--- config.mk ---
export PLATFORM = asap7
export DESIGN_NAME = ecc_syndrome_calc
export DESIGN_NICKNAME = d
export VERILOG_FILES = /design/src/rtl/ecc_pkg.sv /design/src/rtl/ecc_syndrome_calc.sv
export SDC_FILE = /design/constraint.sdc
export NUM_CORES = 1
export LEC_CHECK = 0
export BUFFER_PORTS_ARGS = -buffer_cell BUFx2_ASAP7_75t_R
export CAP_MARGIN = 20
export CORE_AREA = 0.8 0.8 4.9 5.1
export CORNER = TC
export DETAILED_ROUTE_END_ITERATION = 7
export DIE_AREA = 0 0 5.7 5.9
export PLACE_DENSITY_LB_ADDON = 0.1
export SYNTH_ARGS = -nofsm -noshare
export SYNTH_HDL_FRONTEND = slang
export SYNTH_SLANG_ARGS = --single-unit
export TNS_END_PERCENT = 5
--- constraint.sdc ---
# times in ps, capacitances in fF
create_clock -name vclk -period 100
set_clock_uncertainty 5 [all_clocks]
set_input_delay 5 -clock vclk [all_inputs]
set_output_delay 5 -clock vclk [all_outputs]
set_load 0.5 [all_outputs]
--- src/rtl/ecc_pkg.sv ---
// Shared definitions for the Hamming(12,8) stream checker: status codes,
// codeword bit positions and the parity generator used by the syndrome stage.
package ecc_pkg;

    typedef enum logic [1:0] {
        ECC_OK        = 2'b00,
        ECC_CORR_DATA = 2'b01,
        ECC_CORR_PAR  = 2'b10,
        ECC_UNCORR    = 2'b11
    } ecc_status_t;

    localparam int DATA_W = 8;
    localparam int PAR_W  = 4;
    localparam int SYN_W  = 4;

    // Codeword positions (1-based); element i belongs to p(2^i) or d(i).
    localparam logic [PAR_W-1:0][3:0]  PAR_POS  = {4'd8, 4'd4, 4'd2, 4'd1};
    localparam logic [DATA_W-1:0][3:0] DATA_POS = {4'd12, 4'd11, 4'd10, 4'd9,
                                                   4'd7,  4'd6,  4'd5,  4'd3};

    // Parity bit k covers every data bit whose position has bit k set.
    function automatic logic [PAR_W-1:0] ecc_calc_parity(input logic [DATA_W-1:0] d);
        logic [PAR_W-1:0] p;
        p = '0;
        for (int k = 0; k < PAR_W; k++) begin
            for (int i = 0; i < DATA_W; i++) begin
                if (DATA_POS[i][k]) begin
                    p[k] = p[k] ^ d[i];
                end
            end
        end
        return p;
    endfunction

    function automatic logic ecc_is_par_pos(input logic [SYN_W-1:0] syn);
        logic hit;
        hit = 1'b0;
        for (int k = 0; k < PAR_W; k++) begin
            if (syn == PAR_POS[k]) begin
                hit = 1'b1;
            end
        end
        return hit;
    endfunction

endpackage

--- src/rtl/ecc_syndrome_calc.sv ---
// Combinational syndrome generator for one received codeword.
// With ECC_SECDED_EN it also flags an overall even-parity mismatch.
module ecc_syndrome_calc
    import ecc_pkg::*;
(
    input  logic [DATA_W-1:0] data,
    input  logic [PAR_W-1:0]  parity,
`ifdef ECC_SECDED_EN
    input  logic              ovp,
    output logic              ovp_mismatch,
`endif
    output logic [SYN_W-1:0]  syndrome
);

    assign syndrome = ecc_calc_parity(data) ^ parity;

`ifdef ECC_SECDED_EN
    // Even parity over all 13 received bits must come out zero.
    assign ovp_mismatch = ^{data, parity, ovp};
`endif

endmodule

==> results of run 1 <==
==> Yosys cell counts <==
library cell	instances
XNOR2x2	3
XNOR2x1	11
XOR2x2	2
==> power groups by stage <==
stage                     clock [W]  combinational (W)  sequential, W
final                             0          0.0000937              0
after global routing              0          0.0000973              0
after CTS                         0          0.0000951              0
after detailed placement          0          0.0000777              0
after global placement            0          0.0000773              0
after floorplan                   0          0.0000446              0
==> layout by cell type (no fill, tap or decap) <==
| master | instances |
|---|---|
| XOR2x2 | 2 |
| BUFx6f | 4 |
| XNOR2x2 | 3 |
| BUFx2 | 4 |
| BUFx12f | 4 |
| BUFx3 | 8 |
| XNOR2x1 | 11 |
==> layer usage <==
layer | wire length (um) | vias to the layer above | global-route usage, %
M7 | 0 | - | 0
M5 | 3 | 0 | 0.394
M4 | 4 | 6 | 0.616
M1 | - | 73 | -
M2 | 15 | 98 | 2.93
M6 | 0 | 0 | 0
M3 | 24 | 18 | 4.44
==> through the flow <==
stage / setup TNS (ps) / power, W / std cells / area [um^2]
floorplan: 0 / 0.0000446 / 16 / 2.73
global placement: -133 / 0.0000773 / 66 / 5.12
detailed placement: -136 / 0.0000777 / 66 / 5.12
CTS: -105 / 0.0000951 / 66 / 6.23
global route: -113 / 0.0000973 / 66 / 6.23
finish: -100 / 0.0000937 / 66 / 6.23
==> cell type report <==
| class | count | area (um^2) |
|---|---|---|
| tap | 30 | 0.875 |
| multi-input combinational | 16 | 2.73 |
| fill | 84 | 10.2 |
| timing repair buffer | 20 | 2.62 |
==> path summary, 6_finish.rpt <==
| kind | slack, ps | from | end |
|---|---|---|---|
| max | -27 | data[0] | syndrome[0] |
| min | 62 | data[2] | syndrome[2] |
==> cell families after synthesis <==
logic type  after synthesis  share of synthesized area (%)
xor+xnor                 16                            100
==> what timing repair did <==
item,4_1_cts,5_1_grt
setup endpoints to repair,4,4
gates resized for setup,32,0
pin swaps,13,4
cloned,0,0
endpoints found under the hold margin,0,0
==> metrics.md, run 1 <==
| Metric | Value |
|---|---|
| Post-synth net total | 28 |
| Synth Cell Area | between 2 and 3 um^2 |
| Cell variety after synth | 3 |
| Final ANT Viol Nets | 0 |
| Total global-route track usage | around 1.8% |
| First drt pass iteration count | 1 |
| Initial Util | 16.6% |
| Vias per inst | between 2 and 3 |
| Final #Nets | 50 |
| Global-route wire length before repair | 80 um |
| Largest stage delay on the critical path | 33 ps |
| Register area | 0 um^2 |
| WHS Path Cells | 4 |
| Combinational Power Share | 100.0% |
| WL/cell | 0.712 um |
| Post-Syn Instances | 16 |
| Unrepaired setup endpoints after global routing | true |
| Clock Power Share | 0% |
| Core area | 16.4 um^2 |
| Diode count | 0 |
| CP dominant cell by count | XNOR2x1 |
| Area share of the largest cell type after synthesis | 70.6% |
| Vias post-DR | between 150 and 200 |
| Crit-path cells | BUFx12f > XOR2x2 > XNOR2x1 > XNOR2x1 > BUFx3 |
| Internal power | 0.0000656 W |
| Static leakage power | 5.42 nW |
| Failing checks | negative setup slack |
| Status | finished, violations left |
| Chip width | 5.70 um |
| Max Freq | around 7900 MHz |
| Num ports | 16 |
| Worst slew pin tran | 36.7 ps |
| Switching pwr | 0.0000281 W |
| GP Congestion | 0.458 |
| Minimum clock period | 127 ps |
| Relative slew slack | 88.5% |
| Vias in the first global route | 229 |
| Worst path arrival time | 117 ps |
| Pwr per Cell Area | 15100 mW/mm^2 |
| Setup Buffers After CTS | 0 |
| Port bufs | 16 |
| Area growth, synth to finish | 128% |
| Iteration-0 DRC count of the detailed router | 0 |
| # setup viols final | 4 |
| Sequential cell count | 0 |
| Critical-path top delay cell | XOR2x2 |
| Final core utilization | a little under two fifths |
| Total wire length | 47 um |
| Number of cells on the critical path | 5 |
| Final WS setup | -26.7 ps |
| Final period utilization | 127% |
| Avg Cell Area, Syn | 0.170 um^2 |
| Max rail drop VDD | 3.36 mV |
| Sequential Power Share | 0% |
| Die H | 5.90 um |
| Final hold slack | 62.1 ps |
| Final Hold Fails | 0 |
| Gr ovfl total | 0 |
| Row count | 15 |
| Pre-CTS setup slack | -36.3 ps |
| CP Max Fanout | 2 |
| Crit path buffers/inverters | 2 |
| CP Class | in2out |
| Hold Buf Count CTS | 0 |
| Post-route DRC | 0 |
| Switching Fraction | 30.0% |
| Max-Cap Viols | 0 |
| Slew Viols, Final | 0 |
| Worst Setup End Kind | output pin |
| Worst endpoint required time | about 90 ps |
| Cell taking the most area after synthesis | XNOR2x1 |
| Seq/Total Area, Yosys | 0% |
| Clock buf count | 0 |
| Hold WC Path Type | in2out |
| Die ar. | 33.6 um^2 |
| Largest cells by area after synthesis | XNOR2x1 71%, XNOR2x2 18%, XOR2x2 12% |
| Yosys warns | 1 |
| Share of cells above drive strength 1 | 69.4% |
| Pin count of the biggest net entering global routing | 3 |
| Top delay family on crit path | XOR/XNOR gates |
| Worst setup SP type | input pin |
No activity file was read; power rests on OpenSTA's default activity.
==> run 2: changes to the inputs <==
--- a/config.mk
+++ b/config.mk
@@ -5,13 +5,15 @@
 export SDC_FILE = /design/constraint.sdc
 export NUM_CORES = 1
 export LEC_CHECK = 0
+export ABC_AREA = 1
 export BUFFER_PORTS_ARGS = -buffer_cell BUFx2_ASAP7_75t_R
 export CAP_MARGIN = 20
-export CORE_AREA = 0.8 0.8 4.9 5.1
+export CORE_MARGIN = 0.75
+export CORE_UTILIZATION = 25
 export CORNER = TC
 export DETAILED_ROUTE_END_ITERATION = 7
-export DIE_AREA = 0 0 5.7 5.9
 export PLACE_DENSITY_LB_ADDON = 0.1
+export RECOVER_POWER = 100
 export SYNTH_ARGS = -nofsm -noshare
 export SYNTH_HDL_FRONTEND = slang
 export SYNTH_SLANG_ARGS = --single-unit
==> run 2 against run 1 <==
Compared with the run above: largest cell class unchanged; largest power group unchanged; via count grew 120%; the flow still finishes with violations (negative setup slack); first-iteration DRC count grew 4; die area grew 29%.
==> metrics.md, run 2 <==
| Metric | Value |
|---|---|
| Chip width | 6.59 um (+16%) |
| Die H | 6.59 um (+12%) |
| Critical-path top delay cell | XOR2x2 |
| Final hold slack | 66.2 ps (+4.01 ps) |
| Pwr per Cell Area | 12600 mW/mm^2 (-16%) |
| DP HPWL | ~90 um |
| Area growth, synth to finish | 53.4% |
| Unrepaired setup endpoints after global routing | true |
| GP Congestion | 0.495 (+7.9%) |
| Share of cells above drive strength 1 | 50.7% (-19 points) |
| Pin count of the biggest net entering global routing | 9 (+6) |
| Final core utilization | 40.2% (+2.3 points) |
| Combinational Power Share | 100.0% (about the same) |
| Vias in the first global route | 490 (+110%) |
| Top post-synthesis cells by count | 14 x NOR2x1, 8 x OAI21x1, 7 x XNOR2x2, 6 x INVx1, 5 x XOR2x2 |
| Final period utilization | 124% (-3.1 points) |
| Clock Power Share | 0% (unchanged) |
| Design area | 9.93 um^2 (+59%) |
| Area share of the largest cell type after synthesis | 18.9% (-52 points) |
| Status | finished, violations left |
| Worst endpoint required time | 90 ps (about the same) |
| Avg Cell Area, Syn | 0.116 um^2 (-32%) |
| Worst slew pin tran | 31.1 ps (-5.61 ps) |
| Die ar. | 43.4 um^2 (+29%) |
| Diode count | 0 (unchanged) |
| Static leakage power | 8.00 nW (+48%) |
| Setup crit end | syndrome[0] |
| Placement Cell Area | 8.49 um^2 (+66%) |
| Post-synthesis compound-gate area fraction | 14.4% (+14 points) |
| Largest cells by area after synthesis | NOR2x1 19%, XNOR2x2 17%, OAI21x1 14% |
| Xor and xnor fraction of the mapped netlist area | 40.5% (-59 points) |
| Cell variety after synth | 12 (+9) |
| Failing checks | negative setup slack |
| Sequential Power Share | 0% (unchanged) |
| Final #Nets | 85 (+70%) |
| Global-route wire length before repair | 180 um (+130%) |
| Worst setup SP type | input pin |
| Worst Setup SP | data[6] |
| Vias post-DR | 434 (+120%) |
| Num ports | 16 (unchanged) |
| Relative slew slack | 90.3% (+1.8 points) |
| Cell taking the most area after synthesis | NOR2x1 |
| Internal power | 0.0000715 W (+9.0%) |
| Post-Syn Instances | 56 (+40) |
| Max rail drop VDD | 2.67 mV (-21%) |
| Simple-gate area share of the yosys netlist | 36.5% (+36 points) |
| Final Hold Fails | 0 (unchanged) |
| Hold WC Path Type | in2out |
| Adder-cell share of the synthesized area | 0% (unchanged) |
| Sequential cell count | 0 (unchanged) |
| WHS Path Cells | 5 (+1) |
| Count leader, synth | NOR2x1 |
| CP Max Fanout | 5 (+3) |
| Largest stage delay on the critical path | 36 ps (+3 ps) |
| PnR Total Power | 0.000125 W (+33%) |
| Post-synth net total | 68 (+140%) |
| Row count | 18 (+3) |
| Initial Util | 26.2% (+9.6 points) |
| Register area | 0 um^2 (unchanged) |
| Final WS setup | -23.6 ps (+3.08 ps) |
| Switching pwr | 0.0000533 W (+90%) |
| Clock buf count | 0 (unchanged) |
| Port bufs | 16 (unchanged) |
| Yosys warns | 1 (unchanged) |
| Minimum clock period | 124 ps (-3.08 ps) |
| Gr ovfl total | 0 (unchanged) |
| Largest family of logic cells by synthesized area | XOR/XNOR gates |
| Final ANT Viol Nets | 0 (unchanged) |
| Total global-route track usage | 3.05% (+1.3 points) |
| Post-route DRC | 0 (unchanged) |
| Setup TNS | -87.1 ps (+13.2 ps) |
| Slew Viols, Final | 0 (unchanged) |
| Core area | 24.7 um^2 (+50%) |
| Crit-path cells | BUFx12f > XOR2x2 > NOR2x1 > OAI21x1 > NAND2x1 > BUFx3 |
| Max-Cap Viols | 0 (unchanged) |
| Most common cell after layout, fill and taps aside | NOR2x1 |
| Switching Fraction | 42.7% (+13 points) |
| Worst Setup End Kind | output pin |
| Vias per inst | 4.06 (+37%) |
| Iteration-0 DRC count of the detailed router | 4 (+4) |
| # setup viols final | 4 (unchanged) |
| WL/cell | 0.897 um (+26%) |
| First drt pass iteration count | 2 (+1) |
| Worst path arrival time | 114 ps (-3 ps) |
| Synth Cell Area | 6.47 um^2 (+140%) |
| Most frequent cells in the layout | 14 x NOR2x1, 8 x OAI21x1, 7 x XNOR2x2, 6 x BUFx12f, 6 x BUFx3 |
| Seq/Total Area, Yosys | 0% (unchanged) |
| Total wire length | 96 um (+100%) |
| Max Freq | 8090 MHz (+2.5%) |
| CP Class | in2out |
-- run 2: changes by cell type after synthesis, moves of 3 or more --
cell / before / now
INVx1: 0 / 6
NAND2x1: 0 / 4
NOR2x1: 0 / 14
OAI21x1: 0 / 8
XNOR2x1: 11 / 1
XNOR2x2: 3 / 7
XOR2x1: 0 / 3
XOR2x2: 2 / 5
-- run 2: worst min-delay path by stage --
stage                         start          end  slack (ps)
after global routing      parity[2]  syndrome[2]          70
after detailed placement  parity[3]  syndrome[3]          70
after CTS                 parity[2]  syndrome[2]          67
after global placement    parity[3]  syndrome[3]          70
after floorplan           parity[2]  syndrome[2]          30
final                     parity[2]  syndrome[2]          66
-- run 2: worst max-delay path, delay by kind of cell --
family          cells  cell delay (ps)
buf+inv             2               32
xor+xnor            1               36
compound gates      1               15
simple gates        2               25
-- run 2: logic make-up after synthesis --
family / after synthesis
XOR/XNOR: 16
AO/OA/AOI/OAI: 8
buffers and inverters: 8
AND/OR/NAND/NOR: 24
-- run 2: metrics by stage --
| stage | cells | setup WS (ps) |
|---|---|---|
| 2_1_floorplan | 56 | -1.51 |
| 3_3_place_gp | 107 | -46.4 |
| 3_5_place_dp | 107 | -45.7 |
| 4_1_cts | 107 | -22.1 |
| 5_1_grt | 107 | -27.3 |
| 6_report | 107 | -23.6 |
-- run 2: what timing repair did --
action | 4_1_cts | 5_1_grt
hold buffers | 0 | 0
setup buffers | 0 | 0
endpoints found under the hold margin | 0 | 0
resized for setup | 39 | 1
pin swaps | 26 | 4
endpoints found under the setup margin | 4 | 4
-- run 2: power by group through the flow --
stage | Combinational (W) | Clock (W) | Sequential, W
2_1_floorplan | 0.0000832 | 0 | 0
3_3_place_gp | 0.000106 | 0 | 0
3_5_place_dp | 0.000106 | 0 | 0
4_1_cts | 0.000126 | 0 | 0
5_1_grt | 0.000132 | 0 | 0
6_report | 0.000125 | 0 | 0
-- run 2: layout make-up --
cell class         count  area [um^2]
fillers              137         14.7
inverters              6        0.306
multi-input cells     48         5.92
well taps             36         1.05
repair buffers        17         2.65
-- run 2: metal layers --
| layer | share of wire [%] | routed length [um] | global-route usage [%] |
|---|---|---|---|
| M7 | 0 | 0 | 0 |
| M6 | 0 | 0 | 0 |
| M5 | 5.2 | 5 | 0.621 |
| M4 | 4.2 | 4 | 0.399 |
| M3 | 52 | 50 | 7.07 |
| M2 | 36 | 35 | 6.39 |
==> run 3: changes to the inputs <==
==> constraint.sdc (replaced) <==
# times in ps, capacitances in fF
create_clock -name vclk -period 120
set_clock_uncertainty 5 [all_clocks]
set_input_delay 6 -clock vclk [all_inputs]
set_output_delay 6 -clock vclk [all_outputs]
set_load 0.5 [all_outputs]
==> run 3 against run 2 <==
Compared with the run above: the flow still finishes with violations (negative setup slack); power shrank 19%; global-route usage down 0.23 points; combinational power decreased by 19%; via count shrank 2.1%; sequential share of layout area did not move; non-clock buffer count fell by 1.
==> metrics.md, run 3 (same netlist as run 2, synthesis figures left out) <==
| Metric | Value |
|---|---|
| Status | finished, violations left |
| Failing checks | negative setup slack |
| PnR Total Power | 0.000101 W (-19%) |
| Top delay family on crit path | XOR/XNOR gates |
| Max-Cap Viols | 0 (unchanged) |
| Worst slew pin tran | 31.9 ps (+0.746 ps) |
| WHS Endpoint | syndrome[2] |
| Crit path buffers/inverters | 2 (unchanged) |
| DP HPWL | 89 um (+1.8%) |
| Minimum clock period | 124 ps |
| Combinational Power Share | 100.0% (about the same) |
| Sequential Power Share | 0% (unchanged) |
| Switching Fraction | 43.3% (+0.57 points) |
| Sequential cell count | 0 (unchanged) |
| Post-route DRC | 0 (unchanged) |
| Clock Power Share | 0% (unchanged) |
| WL/cell | 0.849 um (-5.4%) |
| Chip width | 6.59 um (unchanged) |
| Hold Buf Count CTS | 0 (unchanged) |
| Worst path arrival time | 113 ps (about the same) |
| Worst setup SP type | input pin |
| Pwr per Cell Area | 10500 mW/mm^2 (-17%) |
| Die H | 6.59 um (unchanged) |
| Worst Setup End Kind | output pin |
| Slew Viols, Final | 0 (unchanged) |
| Share of cells above drive strength 1 | 48.6% (-2.1 points) |
| M2 Wirelength | 32 um (-8.6%) |
| Num ports | 16 (unchanged) |
| # setup viols final | 4 (unchanged) |
| Global-route wire length before repair | 165 um (-8.3%) |
| Row count | 18 (unchanged) |
| Most common cell after layout, fill and taps aside | NOR2x1 |
| Register area | 0 um^2 (unchanged) |
| Most frequent cells in the layout | 14 x NOR2x1, 8 x OAI21x1, 7 x XNOR2x2, 6 x BUFx3 |
| Diode count | 0 (unchanged) |
| Final #Nets | 84 (-1.2%) |
| Hold WC Path Type | in2out |
| Final Hold Fails | 0 (unchanged) |
| Hold path start | parity[2] |
| Iteration-0 DRC count of the detailed router | 1 (-3) |
| Clock buf count | 0 (unchanged) |
| WHS Path Cells | 5 (unchanged) |
| Total wire length | 90 um (-6.3%) |
| Core area | 24.7 um^2 (unchanged) |
| Multi-input gate area | 5.92 um^2 (unchanged) |
| First drt pass iteration count | 2 (unchanged) |
| Setup TNS | -13.7 ps (+73.4 ps) |
| Vias per inst | 4.01 (-1.1%) |
| Placement Cell Area | 8.40 um^2 (-1.0%) |
| Vias post-DR | 425 (-2.1%) |
| Port bufs | 16 (unchanged) |
| Final period utilization | 104% |
| Relative slew slack | 90.0% (-0.23 points) |
| Largest stage delay on the critical path | 38 ps (+2 ps) |
| Critical-path top delay cell | XNOR2x2 |
| Pin count of the biggest net entering global routing | 9 (unchanged) |
| Internal power | 0.0000572 W (-20%) |
| Switching pwr | 0.0000436 W (-18%) |
| Die ar. | 43.4 um^2 (unchanged) |
| CP Class | in2out |
| Area growth, synth to finish | 48.6% |
| Crit-path cells | BUFx4f > XNOR2x2 > NOR2x1 > OAI21x1 > NAND2x1 > BUFx3 |
| CP Max Fanout | 3 (-2) |
| Unrepaired setup endpoints after global routing | true |
| Final WS setup | -4.46 ps (+19.2 ps) |
| Initial Util | 26.2% (unchanged) |
| Final ANT Viol Nets | 0 (unchanged) |
| Total global-route track usage | 2.82% (-0.23 points) |
| Max Freq | 8040 MHz |
| Layout filler cell count | 146 (+6.6%) |
| M3 wire length | 49 um (-2.0%) |
| Max rail drop VDD | 2.28 mV (-14%) |
| Worst endpoint required time | 109 ps (+19 ps) |
| Design area | 9.62 um^2 (-3.1%) |
| Static leakage power | 7.50 nW (-6.3%) |
| Vias in the first global route | 470 (-4.1%) |
| M4 wire len | 4 um (unchanged) |
| Gr ovfl total | 0 (unchanged) |
| GP Congestion | 0.480 (-2.9%) |
run 3: what timing repair did:
action	CTS	global route
setup buffers	0	0
pin swaps	23	12
setup endpoints to repair	4	4
resized for setup	35	0
run 3: how the worst max path moves through the flow:
stage	cells after the start	endpoint	slack, ps	startpoint
6_report	6	syndrome[1]	-4	data[2]
4_1_cts	6	syndrome[2]	-6	data[7]
3_5_place_dp	6	syndrome[3]	-28	data[7]
3_3_place_gp	6	syndrome[3]	-28	data[7]
5_1_grt	6	syndrome[0]	-9	data[6]
2_1_floorplan	5	syndrome[3]	13	data[7]
run 3: routing by layer:
metal / global-route usage [%] / up-vias / share of wire [%]
M5: 0.518 / 0 / 4.4
M2: 5.15 / 208 / 36
M3: 7.07 / 16 / 54
M6: 0 / 0 / 0
M7: 0 / - / 0
M4: 0.599 / 10 / 4.4
M1: - / 191 / -
run 3: final cells by class:
cell class / count / area share (%)
Inverter: 6 / 3.03
Tap cell: 36 / 10.9
Multi-Input combinational cell: 48 / 61.5
Timing Repair Buffer: 16 / 24.5
run 3: power groups by stage:
stage	logic, W	clock network (W)	registers, W
after floorplan	0.0000669	0	0
after global placement	0.0000874	0	0
after detailed placement	0.0000873	0	0
after CTS	0.000102	0	0
after global routing	0.000106	0	0
final	0.000101	0	0
run 3: per-stage QoR:
step,instances,setup slack [ps],hold slack [ps],utilization [%]
6_report,106,-4.46,70.0,39.0
5_1_grt,106,-8.78,74.3,39.0
4_1_cts,106,-6.09,72.5,39.0
3_5_place_dp,106,-28.5,70.7,34.0
3_3_place_gp,106,-27.5,70.9,34.0
2_1_floorplan,56,12.8,30.2,-
